===== config.mk =====
export PLATFORM = asap7
export DESIGN_NAME = sys_ctrl_rx_decoder
export DESIGN_NICKNAME = d
export VERILOG_FILES = /design/src/rtl/sys_ctrl_rx_decoder.sv
export SDC_FILE = /design/constraint.sdc
export NUM_CORES = 1
export LEC_CHECK = 0
export BUFFER_PORTS_ARGS = -buffer_cell BUFx2_ASAP7_75t_R
export CAP_MARGIN = 20
export CORE_UTILIZATION = 59
export CORNER = BC
export CTS_CLUSTER_SIZE = 14
export DETAILED_ROUTE_END_ITERATION = 10
export PLACE_DENSITY = 0.95
export SLEW_MARGIN = 20
export SYNTH_ARGS = -nofsm -noshare
export SYNTH_HDL_FRONTEND = slang
export SYNTH_SLANG_ARGS = --single-unit

===== constraint.sdc =====
# times in ps, capacitances in fF
create_clock -name CLK -period 410 [get_ports CLK]
set_input_delay 82 -clock CLK [delete_from_list [all_inputs] [get_ports CLK]]
set_output_delay 82 -clock CLK [all_outputs]
set_load 2 [all_outputs]

===== src/rtl/sys_ctrl_rx_decoder.sv =====
// sys_ctrl_rx_decoder
//   Receive-side command-frame decoder for the system controller. Parses
//   2-4 byte frames from the UART RX deserializer and issues register-file
//   write/read strobes and ALU operation requests.
//
//   Frames: AA addr data   (RF write)
//           BB addr        (RF read)
//           CC A B fun     (operands written to RF[0]/RF[1], then ALU)
//           DD fun         (ALU on current operands)
//
// Ports:
//   CLK, rst_n         clock, asynchronous active-low reset
//   RX_P_DATA/RX_D_VLD received byte and its one-cycle valid pulse
//   ALU_OUT_valid      ALU result valid, closes an ALU operation
//   RF_Address/RF_WrEn/RF_RdEn/RF_WrData  register-file access
//   ALU_FUN/ALU_EN/CLK_GATE_EN            ALU request (level)
//   Frame_Err          one-cycle pulse on rejected byte or aborted frame
//
// Build option:
//   SYS_CTRL_RX_TIMEOUT_EN  enables an inter-byte timeout of TIMEOUT_CYCLES
//                           that aborts a partial frame.
module sys_ctrl_rx_decoder #(
  parameter int DATA_WIDTH     = 8,
  parameter int ADDR_WIDTH     = 4,
  parameter int FUN_WIDTH      = 4,
  parameter int TIMEOUT_CYCLES = 4096
) (
  input  logic                  CLK,
  input  logic                  rst_n,
  input  logic [DATA_WIDTH-1:0] RX_P_DATA,
  input  logic                  RX_D_VLD,
  input  logic                  ALU_OUT_valid,
  output logic [ADDR_WIDTH-1:0] RF_Address,
  output logic                  RF_WrEn,
  output logic                  RF_RdEn,
  output logic [DATA_WIDTH-1:0] RF_WrData,
  output logic [FUN_WIDTH-1:0]  ALU_FUN,
  output logic                  ALU_EN,
  output logic                  CLK_GATE_EN,
  output logic                  Frame_Err
);

  localparam logic [DATA_WIDTH-1:0] CMD_WR    = DATA_WIDTH'(8'hAA);
  localparam logic [DATA_WIDTH-1:0] CMD_RD    = DATA_WIDTH'(8'hBB);
  localparam logic [DATA_WIDTH-1:0] CMD_ALU   = DATA_WIDTH'(8'hCC);
  localparam logic [DATA_WIDTH-1:0] CMD_ALUNO = DATA_WIDTH'(8'hDD);

  typedef enum logic [2:0] {
    IDLE, WR_ADDR, WR_DATA, RD_ADDR, OPA, OPB, FUN, ALU_EXEC
  } state_t;

  state_t                  state_q;
  logic [ADDR_WIDTH-1:0]   addr_lat_q;
  logic [ADDR_WIDTH-1:0]   rf_addr_q;
  logic                    rf_wr_q;
  logic                    rf_rd_q;
  logic [DATA_WIDTH-1:0]   rf_wdata_q;
  logic [FUN_WIDTH-1:0]    alu_fun_q;
  logic                    alu_en_q;
  logic                    gate_en_q;
  logic                    err_q;

`ifdef SYS_CTRL_RX_TIMEOUT_EN
  localparam int CNT_W = $clog2(TIMEOUT_CYCLES + 1);
  logic [CNT_W-1:0] tmo_cnt_q;
  logic             timed_state;
  assign timed_state = (state_q != IDLE) && (state_q != ALU_EXEC);
`else
  logic [31:0] unused_timeout_cfg;
  assign unused_timeout_cfg = 32'(TIMEOUT_CYCLES);
`endif

  always_ff @(posedge CLK or negedge rst_n) begin
    if (!rst_n) begin
      state_q    <= IDLE;
      addr_lat_q <= '0;
      rf_addr_q  <= '0;
      rf_wr_q    <= 1'b0;
      rf_rd_q    <= 1'b0;
      rf_wdata_q <= '0;
      alu_fun_q  <= '0;
      alu_en_q   <= 1'b0;
      gate_en_q  <= 1'b0;
      err_q      <= 1'b0;
`ifdef SYS_CTRL_RX_TIMEOUT_EN
      tmo_cnt_q  <= '0;
`endif
    end else begin
      rf_wr_q <= 1'b0;
      rf_rd_q <= 1'b0;
      err_q   <= 1'b0;

`ifdef SYS_CTRL_RX_TIMEOUT_EN
      if (RX_D_VLD || !timed_state) tmo_cnt_q <= '0;
      else                          tmo_cnt_q <= tmo_cnt_q + 1'b1;
`endif

      case (state_q)
        IDLE: begin
          if (RX_D_VLD) begin
            case (RX_P_DATA)
              CMD_WR:    state_q <= WR_ADDR;
              CMD_RD:    state_q <= RD_ADDR;
              CMD_ALU:   state_q <= OPA;
              CMD_ALUNO: state_q <= FUN;
              default:   err_q   <= 1'b1;
            endcase
          end
        end
        WR_ADDR: begin
          if (RX_D_VLD) begin
            addr_lat_q <= RX_P_DATA[ADDR_WIDTH-1:0];
            state_q    <= WR_DATA;
          end
        end
        WR_DATA: begin
          if (RX_D_VLD) begin
            rf_wr_q    <= 1'b1;
            rf_addr_q  <= addr_lat_q;
            rf_wdata_q <= RX_P_DATA;
            state_q    <= IDLE;
          end
        end
        RD_ADDR: begin
          if (RX_D_VLD) begin
            rf_rd_q   <= 1'b1;
            rf_addr_q <= RX_P_DATA[ADDR_WIDTH-1:0];
            state_q   <= IDLE;
          end
        end
        OPA: begin
          if (RX_D_VLD) begin
            rf_wr_q    <= 1'b1;
            rf_addr_q  <= '0;
            rf_wdata_q <= RX_P_DATA;
            state_q    <= OPB;
          end
        end
        OPB: begin
          if (RX_D_VLD) begin
            rf_wr_q    <= 1'b1;
            rf_addr_q  <= ADDR_WIDTH'(1);
            rf_wdata_q <= RX_P_DATA;
            state_q    <= FUN;
          end
        end
        FUN: begin
          if (RX_D_VLD) begin
            alu_fun_q <= RX_P_DATA[FUN_WIDTH-1:0];
            alu_en_q  <= 1'b1;
            gate_en_q <= 1'b1;
            state_q   <= ALU_EXEC;
          end
        end
        ALU_EXEC: begin
          // Bytes are not accepted while the ALU is busy; a byte arriving
          // together with ALU_OUT_valid is still dropped.
          if (RX_D_VLD) err_q <= 1'b1;
          if (ALU_OUT_valid) begin
            alu_en_q  <= 1'b0;
            gate_en_q <= 1'b0;
            state_q   <= IDLE;
          end
        end
        default: state_q <= IDLE;
      endcase

`ifdef SYS_CTRL_RX_TIMEOUT_EN
      // Overrides the case above only on idle cycles, so no strobe can be
      // issued in the cycle a frame is abandoned.
      if (timed_state && !RX_D_VLD &&
          tmo_cnt_q == CNT_W'(TIMEOUT_CYCLES - 1)) begin
        err_q     <= 1'b1;
        state_q   <= IDLE;
        tmo_cnt_q <= '0;
      end
`endif
    end
  end

  assign RF_Address  = rf_addr_q;
  assign RF_WrEn     = rf_wr_q;
  assign RF_RdEn     = rf_rd_q;
  assign RF_WrData   = rf_wdata_q;
  assign ALU_FUN     = alu_fun_q;
  assign ALU_EN      = alu_en_q;
  assign CLK_GATE_EN = gate_en_q;
  assign Frame_Err   = err_q;

endmodule


==> impl_metrics.py, run 1 <==
metrics = {
    "global_routing": {
        "grt_pass1_vias": 1400,
        "grt_overflow": 0,
        "grt_usage_pct": 7.08,
        "grt_max_degree": 28,
        "grt_pass1_wl_microns": 607,
    },
    "worst_setup_path": {
        "timing.rr.start": "state_q[2]$_DFFE_PN0P_",
        "crit_arrival_ps": 237,
        "worstPathCellList": "XOR2x1 -> NAND2x2 -> NOR2x2 -> NOR2x1 -> AO21x2",
        "cp-start-kind": "flip-flop",
        "cp-startpoint": "state_q[2]$_DFFE_PN0P_",
        "worstPathMaxFanout": 17,
        "slowest_delay_ps": 77,
        "slowest_stage": "DFFASRHQNx1",
        "crit_required_ps": 436,
        "criticalPathCategory": "flip-flop to flip-flop",
        "cp-end-kind": "flip-flop",
    },
    "timing": {
        "final_max_slew_viol_count": 0,
        "setup_tns_ps": 0,
        "post-route-worst-setup-slack_ps": 199,
        "worstMarginPinSlew_ps": 88.2,
        "hold_viol": 0,
        "relSlewSlack_pct": 72.4,
        "rsz0062_at_grt": "no",
        "fmax_ghz": 4.75,
        "finClkSkew_ps": 3.27,
        "setup_viol_count_final": 0,
        "post-route-min-period_ps": 211,
        "fin_crit_sh_pct": 51.4,
    },
    "pwr": {
        "pwr-share-comb_pct": 50.2,
        "p_clk_share_pct": 8.3,
        "power_density_mw_per_mm2": 20600,
        "ir_worst_vdd_mv": 5.09,
        "leakage_uw": 0.0104,
        "pwr-share-seq_pct": 41.5,
        "p_int_uw": 306,
        "switchingPower_uw": 214,
        "swShare_pct": 41.1,
    },
    "drt": {
        "drc": 0,
        "avgViaCountPerCell": 5.88,
        "ant_nets": 0,
        "via_count": 1441,
        "dr.pass1.iters": 2,
        "wl_microns": 350,
        "wl_per_cell_microns": 1.43,
        "drt-initial-drc-count": 11,
    },
    "yosys": {
        "async_flop_share_pct": 100,
        "yosysMostFrequentCell": "INVx1",
        "ys_warn_count": 1,
        "ys_top_cells_by_area": "DFFASRHQNx1 (48%), NOR2x1 (7.0%), INVx1 (6.6%), AO21x1 (4.6%), AO21x2 (3.9%)",
        "avgSynthCellArea_sq_um": 0.142,
        "yosysTopAreaCell": "DFFASRHQNx1",
        "synth_comb_area_leader": "compound AO/OA/AOI/OAI gates",
        "ys_ff_latch": 27,
        "synthFlopType": "DFFASRHQNx1",
        "yosysSeqAreaShare_pct": 48.4,
        "synthSimpleGateAreaFrac_pct": 18.0,
        "synthXorXnorAreaFrac_pct": 1.59,
        "synth_top_area_share_pct": 48.4,
        "synth_cell_types": 30,
        "synth_compound_area_share_pct": 21.0,
        "synth_commonest_cells": "INVx1 (32), DFFASRHQNx1 (27), NOR2x1 (17)",
        "synthCells": 149,
        "syn-cell-area_sq_um": 21.1,
        "synth-adder-area-share_pct": 0,
    },
    "worst_hold_path": {
        "min_from": "RF_Address[0]$_DFFE_PN0P_",
        "hold_path.class": "flip-flop to flip-flop",
    },
    "placement": {
        "dpl-instance-area_sq_um": 24.9,
        "place_hpwl_microns": 282,
        "preCtsSetupSlack_ps": 198,
        "io_buffers": 32,
        "gp_congestion": 0.510,
    },
    "clocking": {
        "cts_hold_buf": 0,
        "cts_sinks": 27,
        "cts_made_buffers": 3,
        "clock_path_buffers": 2,
        "postCtsSetupRepairBufs": 0,
        "insertion_delay_ps": 38,
        "ctsResizeCount": 0,
        "cts.clk_slew.worst_paths_ps": 34,
        "cts_max_level": 1,
        "cts_tree": "built",
        "clockRootBuffer": "BUFx2",
    },
    "floorplan": {
        "initial_core_util_pct": 62.7,
        "rows": 21,
        "die_area_sq_um": 63.7,
        "ios": 33,
        "die_h_microns": 7.98,
        "core_sq_um": 33.7,
        "fp.dieW_microns": 7.98,
    },
    "outcome": {
        "status": "completed",
    },
    "cells_and_area": {
        "area_delta_synth_final_pct": 19.5,
        "layout.nets": 216,
        "antenna_cells": 0,
        "finalInstanceArea_sq_um": 25.3,
        "drive_gt1_share_pct": 29.1,
    },
    "flow_run": {
        "maxCapViolCount": 0,
    },
}
==> cells in the final DEF, fill, tap and decap left out, drive strengths merged, types with 3 or more instances in the layout <==
cell type	count
AND3	4
OA21	3
AND4	4
AO21	19
BUF	35
INV	33
AND2	6
NOR2	19
AOI221	3
DFFASRHQN	27
AOI21	7
TIEHI	27
==> worst paths after layout <==
check | end | depth (start not counted) | slack (ps)
max | RF_WrData[5]$_DFFE_PN0P_ | 5 | 199
min | RF_Address[0]$_DFFE_PN0P_ | 1 | 38
max reg2reg | RF_WrData[5]$_DFFE_PN0P_ | 5 | 199
min reg2reg | RF_Address[0]$_DFFE_PN0P_ | 1 | 38
max in group asynchronous | CLK_GATE_EN$_DFFE_PN0P_ | 1 | 337
min in group asynchronous | RF_Address[3]$_DFFE_PN0P_ | 1 | 51
==> flip-flops by register name, summed over array words and instances (netlist names) <==
name / count
ALU_FUN: 4
RF_WrEn: 1
CLK_GATE_EN: 1
state_q: 3
RF_Address: 4
Frame_Err: 1
RF_RdEn: 1
addr_lat_q: 4
RF_WrData: 8
==> kinds of logic (layout without fill, tap and decap cells) <==
group | Yosys count | in the layout
and+or+nand+nor | 40 | 40
buffers and inverters | 40 | 68
AOI/OAI and AO/OA | 39 | 39
DFF | 27 | 27
xor gates and xnor gates | 2 | 2
other | 1 | 27
==> worst max-delay path, delay by kind of cell (launching register included) <==
| family | cells | cell delay (ps) |
|---|---|---|
| flip-flops | 1 | 77 |
| AND/OR/NAND/NOR | 3 | 73 |
| XOR/XNOR | 1 | 30 |
| AO/OA/AOI/OAI | 1 | 14 |
==> power by group through the flow <==
stage | registers (uW) | clock network [uW] | logic, uW
3_3_place_gp | 218 | 0 | 257
6_report | 216 | 43.1 | 261
2_1_floorplan | 200 | 0 | 238
4_1_cts | 216 | 43.9 | 263
5_1_grt | 219 | 46.1 | 274
3_5_place_dp | 219 | 0 | 263
==> routing by layer <==
layer  share of wire, %  GRT usage, %  wire length [microns]  vias up
M2                   35          15.4                    124      770
M4                  9.4          1.52                     33       22
M3                   49          14.6                    171       92
M5                  5.7          3.19                     20        0
M1                    -             -                      -      557
M7                    0             0                      0        -
M6                    0             0                      0        0
==> cell type report <==
type,instances,area [sq um]
multi-input cells,81,8.57
clock inverters,1,0.0875
well taps,42,1.22
repair buffers,32,2.33
flip-flops and latches,27,10.2
clock buffers,3,0.219
fillers,160,8.43
tie cells,27,1.18
inverters,32,1.40
==> through the flow <==
| step | std cells | hold WS (ps) | power [uW] | util (%) |
|---|---|---|---|---|
| global placement | 241 | 38.6 | 475 | 74.1 |
| detailed placement | 241 | 39.4 | 481 | 74.1 |
| global route | 245 | 40.7 | 539 | 75.0 |
| finish | 245 | 38.3 | 520 | 75.0 |
| CTS | 245 | 38.7 | 523 | 75.0 |
| floorplan | 175 | 37.3 | 438 | - |
Power figures use the tool's default switching activity.
==> run 2, diff against run 1 <==
- ABC_AREA: unset -> 1
- CORE_UTILIZATION: 59 -> 50
- PLACE_DENSITY: 0.95 -> 0.88
- clock period: 410 -> 183 ps (I/O delays scaled with it)
==> impl_metrics.py, run 2 <==
metrics = {
    "cells_and_area": {
        "area_delta_synth_final_pct": 25.7,
        "final_common_cell": "BUFx2",
        "layout.nets": 252,
        "layout_common_cells": "BUFx2 (37), INVx1 (34), DFFASRHQNx1 (27), TIEHIx1 (27)",
        "finalInstanceArea_sq_um": 28.6,
        "fin_cells": 287,
        "largest_reg_flops": 8,
        "postLayoutCoreUtil_pct": 66.0,
        "drive_gt1_share_pct": 29.7,
        "antenna_cells": 0,
    },
    "global_routing": {
        "grt_usage_pct": 6.27,
        "grt_overflow": 0,
        "grt_pass1_vias": 1437,
        "grt_pass1_wl_microns": 617,
        "grt_max_degree": 28,
    },
    "drt": {
        "via_count": 1545,
        "dr.pass1.iters": 3,
        "avgViaCountPerCell": 5.38,
        "drt-initial-drc-count": 19,
        "drc": 0,
        "wl_microns": 379,
        "wl_per_cell_microns": 1.32,
        "ant_nets": 0,
    },
    "yosys": {
        "synth_cell_types": 23,
        "yosysMostFrequentCell": "INVx1",
        "yosysSeqAreaShare_pct": 44.9,
        "avgSynthCellArea_sq_um": 0.136,
        "ys_top_cells_by_area": "DFFASRHQNx1 (45%), NAND2x1 (9.6%), NOR2x1 (9.6%), INVx1 (6.5%), OA21x2 (5.4%)",
        "syn-cell-area_sq_um": 22.8,
        "ys_warn_count": 1,
        "async_flop_share_pct": 100,
        "synth_top_area_share_pct": 44.9,
        "synth_commonest_cells": "INVx1 (34), DFFASRHQNx1 (27), NAND2x1 (25), NOR2x1 (25), OA21x2 (12)",
        "ys_ff_latch": 27,
        "yosysTopAreaCell": "DFFASRHQNx1",
        "synthCells": 168,
        "synthFlopType": "DFFASRHQNx1",
    },
    "floorplan": {
        "ios": 33,
        "core_sq_um": 43.4,
        "initial_core_util_pct": 52.5,
        "die_h_microns": 8.75,
        "rows": 24,
        "fp.dieW_microns": 8.75,
        "die_area_sq_um": 76.6,
    },
    "timing": {
        "rsz0062_at_grt": "yes",
        "fmax_ghz": 5.58,
        "relSlewSlack_pct": 72.0,
        "final_max_slew_viol_count": 0,
        "finClkSkew_ps": 3.63,
        "post-route-min-period_ps": 179,
        "fin_crit_sh_pct": 98.0,
        "worstMarginPinSlew_ps": 89.6,
        "hold_viol": 0,
        "setup_viol_count_final": 0,
    },
    "worst_setup_path": {
        "cp-start-kind": "flip-flop",
        "worstPathMaxFanout": 5,
        "cp-startpoint": "state_q[2]$_DFFE_PN0P_",
        "criticalPathCategory": "flip-flop to flip-flop",
        "timing.rr.start": "state_q[2]$_DFFE_PN0P_",
        "cp-end-kind": "flip-flop",
        "crit_arrival_ps": 205,
        "crit_required_ps": 208,
    },
    "pwr": {
        "leakage_uw": 0.0135,
        "pwr-share-comb_pct": 58.1,
        "switchingPower_uw": 569,
        "power_density_mw_per_mm2": 47400,
        "swShare_pct": 42.0,
        "ir_worst_vdd_mv": 7.10,
        "p_int_uw": 788,
        "pwr-share-seq_pct": 34.8,
        "p_clk_share_pct": 7.0,
    },
    "clocking": {
        "cts_sinks": 27,
        "cts_hold_buf": 0,
        "cts_max_level": 1,
        "cts_tree": "built",
        "clock_path_buffers": 2,
        "cts.clk_slew.worst_paths_ps": 33,
        "clockRootBuffer": "BUFx2",
        "cts_made_buffers": 3,
        "insertion_delay_ps": 37,
    },
    "worst_hold_path": {
        "hold_path.class": "primary input to async pin",
    },
    "placement": {
        "place_inst": 279,
        "io_buffers": 32,
        "gp_congestion": 0.480,
        "dpl-instance-area_sq_um": 27.9,
        "place_hpwl_microns": 301,
    },
    "flow_run": {
        "maxCapViolCount": 0,
    },
    "outcome": {
        "status": "completed",
    },
}
-- run 2: timing repair --
| action | 4_1_cts | 5_1_grt |
|---|---|---|
| setup buffers | 0 | 2 |
| resized for setup | 0 | 4 |
| endpoints found under the setup margin | 0 | 11 |
-- run 2: path summary, 6_finish.rpt --
kind	end	slack (ps)	cells after the start
max in group asynchronous	addr_lat_q[0]$_DFFE_PN0P_	154	1
max reg2reg	RF_WrData[2]$_DFFE_PN0P_	4	8
min	RF_WrEn$_DFF_PN0_	5	1
max	RF_WrData[2]$_DFFE_PN0P_	4	8
min in group CLK	RF_WrData[7]$_DFFE_PN0P_	13	2
min reg2reg	RF_Address[3]$_DFFE_PN0P_	40	1
-- run 2: cell families after synthesis --
| family | synth area share, % |
|---|---|
| and+or+nand+nor | 25.4 |
| buffers and inverters | 10.5 |
| AOI/OAI and AO/OA | 18.3 |
| DFF | 44.9 |
| other | 0.192 |
| xor gates and xnor gates | 0.704 |
-- run 2: through the flow --
step	TNS (ps)	power (uW)	setup WS (ps)	hold WS (ps)
final	0	1360	3.64	5.03
after global routing	-1.31	1410	-0.693	5.77
after CTS	0	1330	1.39	7.87
after detailed placement	0	1240	4.49	39.8
after global placement	0	1230	6.28	39.6
after floorplan	-5.37	1070	-5.37	19.7
-- run 2: power by group through the flow --
stage | clock [uW] | sequential (uW) | combinational, uW
after floorplan | 0 | 468 | 606
after global placement | 0 | 480 | 752
after detailed placement | 0 | 480 | 763
after CTS | 95.9 | 473 | 765
after global routing | 101 | 479 | 827
final | 95.3 | 473 | 789
-- run 2: area by class of cell --
cell class | instances | area [sq um]
Fill cell | 251 | 14.7
Multi-Input combinational cell | 99 | 10.1
Tap cell | 48 | 1.40
Clock buffer | 4 | 0.292
Timing Repair Buffer | 46 | 3.72
Sequential cell | 27 | 10.2
Tie cell | 27 | 1.18
Inverter | 36 | 1.69
-- run 2: worst max-delay path, stage by stage, from the launching register on --
cell,delay (ps)
DFFASRHQNx1,55
BUFx6f,20
INVx8,7
NAND2x2,11
NAND3x2,8
AO21x2,23
BUFx6f,16
NAND2x1,8
OA21x2,17
-- run 2: routing by layer --
| layer | routed length [microns] | track usage [%] | vias up |
|---|---|---|---|
| M7 | 0 | 0 | - |
| M3 | 180 | 11.9 | 76 |
| M2 | 142 | 14.0 | 823 |
| M5 | 20 | 2.81 | 0 |
| M1 | - | - | 625 |
| M6 | 0 | 0 | 0 |
| M4 | 36 | 2.09 | 21 |
==> run 3, diff against run 2 <==
- BUFFER_PORTS_ARGS: -buffer_cell BUFx2_ASAP7_75t_R -> unset
- CORE_UTILIZATION: 50 -> 35
- DONT_BUFFER_PORTS: unset -> 1
- PLACE_DENSITY: 0.88 -> 0.62
- clock period: 183 -> 220 ps (I/O delays scaled with it)
==> impl_metrics.py, run 3 (synthesis gave the netlist of run 2 again) <==
metrics = {
    "outcome": {
        "status": "completed",
    },
    "placement": {
        "preCtsSetupSlack_ps": 32.5,
        "io_buffers": 0,
        "dpl-instance-area_sq_um": 25.2,
        "place_hpwl_microns": 288,
        "gp_congestion": 0.498,
    },
    "timing": {
        "setup_viol_count_final": 0,
        "post-route-worst-setup-slack_ps": 25.5,
        "post-route-min-period_ps": 194,
        "fmax_ghz": 5.14,
        "hold_viol": 0,
        "rsz0062_at_grt": "no",
        "fin_crit_sh_pct": 88.4,
        "setup_tns_ps": 0,
        "relSlewSlack_pct": 73.1,
        "worstMarginPinSlew_ps": 86.0,
        "final_max_slew_viol_count": 0,
        "finClkSkew_ps": 2.97,
    },
    "pwr": {
        "pwr-share-seq_pct": 40.3,
        "power_density_mw_per_mm2": 38200,
        "swShare_pct": 44.8,
        "pwr-share-comb_pct": 51.4,
        "switchingPower_uw": 443,
        "p_clk_share_pct": 8.3,
        "ir_worst_vdd_mv": 7.39,
        "leakage_uw": 0.0111,
        "p_int_uw": 545,
    },
    "drt": {
        "via_count": 1375,
        "dr.pass1.iters": 4,
        "drt-initial-drc-count": 63,
        "ant_nets": 0,
        "drc": 0,
        "avgViaCountPerCell": 5.31,
        "wl_per_cell_microns": 1.50,
        "wl_microns": 388,
    },
    "floorplan": {
        "die_area_sq_um": 101,
        "fp.dieW_microns": 10.1,
        "rows": 29,
        "core_sq_um": 62.6,
        "die_h_microns": 10.1,
        "ios": 33,
        "initial_core_util_pct": 36.4,
    },
    "global_routing": {
        "busiest_layer": "M2",
        "use_m3_pct": 9.22,
        "grt_pass1_vias": 1409,
        "m2_usage_pct": 11.0,
        "use_m4_pct": 2.15,
        "grt_max_degree": 28,
        "grt_pass1_wl_microns": 648,
        "grt_overflow": 0,
        "grt_usage_pct": 5.00,
    },
    "cells_and_area": {
        "largest_reg_flops": 8,
        "layout_common_cells": "INVx1 (34), DFFASRHQNx1 (27), TIEHIx1 (27)",
        "finalInstanceArea_sq_um": 25.9,
        "drive_gt1_share_pct": 15.9,
        "antenna_cells": 0,
        "regArea_sq_um": 10.2,
        "layout.nets": 214,
        "nFillCells": 353,
        "multi_input_area_sq_um": 10.1,
        "final_common_cell": "INVx1",
        "area_delta_synth_final_pct": 13.4,
    },
    "worst_setup_path": {
        "cp-end-kind": "flip-flop",
        "regToRegEndpoint": "RF_WrData[6]$_DFFE_PN0P_",
        "cp-start-kind": "flip-flop",
        "crit_required_ps": 247,
        "slowest_stage": "DFFASRHQNx1",
        "crit_arrival_ps": 222,
        "slowest_delay_ps": 67,
        "path_common_cell": "NAND2x1",
        "criticalPathCategory": "flip-flop to flip-flop",
        "reg2reg_slack_ps": 26,
        "timing.rr.start": "state_q[2]$_DFFE_PN0P_",
        "critical_path_depth": 6,
        "worstPathMaxFanout": 17,
        "path_buf_inv": 1,
        "path_delay_family": "flip-flops",
        "worstPathCellList": "NAND2x1 -> NAND3x2 -> AO21x1 -> BUFx3 -> NAND2x1 -> OA21x2",
        "r2r_cells": 6,
    },
    "clocking": {
        "clockRootBuffer": "BUFx2",
        "insertion_delay_ps": 38,
        "ctsResizeCount": 0,
        "cts_hold_buf": 1,
        "cts.clk_slew.worst_paths_ps": 35,
        "cts_max_level": 1,
        "cts_sinks": 27,
        "clock_path_buffers": 2,
        "postCtsSetupRepairBufs": 0,
        "cts_tree": "built",
        "cts_made_buffers": 3,
    },
    "flow_run": {
        "maxCapViolCount": 0,
    },
    "worst_hold_path": {
        "hold_path.class": "primary input to flip-flop",
        "whs_endpoint": "Frame_Err$_DFF_PN0_",
        "min_from": "RX_D_VLD",
        "hold_depth": 2,
    },
}
==> run 3: worst max-delay path by stage <==
stage | startpoint | endpoint | slack [ps]
2_1_floorplan | state_q[1]$_DFFE_PN0P_ | RF_WrData[7]$_DFFE_PN0P_ | 32
3_3_place_gp | state_q[1]$_DFFE_PN0P_ | RF_WrData[1]$_DFFE_PN0P_ | 33
3_5_place_dp | state_q[2]$_DFFE_PN0P_ | RF_WrData[0]$_DFFE_PN0P_ | 33
4_1_cts | state_q[2]$_DFFE_PN0P_ | RF_WrData[6]$_DFFE_PN0P_ | 29
5_1_grt | state_q[1]$_DFFE_PN0P_ | RF_WrData[4]$_DFFE_PN0P_ | 22
6_report | state_q[2]$_DFFE_PN0P_ | RF_WrData[6]$_DFFE_PN0P_ | 26
==> run 3: power groups by stage <==
stage	logic, uW	registers, uW	clock network (uW)
6_report	508	398	81.9
5_1_grt	537	405	89.2
4_1_cts	510	399	84.9
3_5_place_dp	505	404	0
3_3_place_gp	503	405	0
2_1_floorplan	504	389	0
==> run 3: layout make-up <==
type | instances | area share [%]
sequential | 27 | 39.6
multi-input combinational | 99 | 39.1
inverter | 36 | 6.54
tap | 58 | 6.54
tie | 27 | 4.57
timing repair buffer | 8 | 2.43
clock buffer | 3 | 0.846
clock inverter | 1 | 0.338
==> run 3: metrics by stage <==
stage / power [uW] / hold slack [ps] / util, % / std cells
2_1_floorplan: 894 / 27.1 / - / 194
3_3_place_gp: 907 / 27.7 / 40.2 / 250
3_5_place_dp: 909 / 27.8 / 40.2 / 250
4_1_cts: 994 / 1.31 / 40.8 / 255
5_1_grt: 1030 / 0.301 / 41.3 / 259
6_report: 988 / 2.74 / 41.3 / 259
==> run 3: routing by layer <==
layer  share of wire, %  wire [microns]
M3                   45             174
M6                    0               0
M7                    0               0
M5                  4.1              16
M4                  9.0              35
M2                   41             161
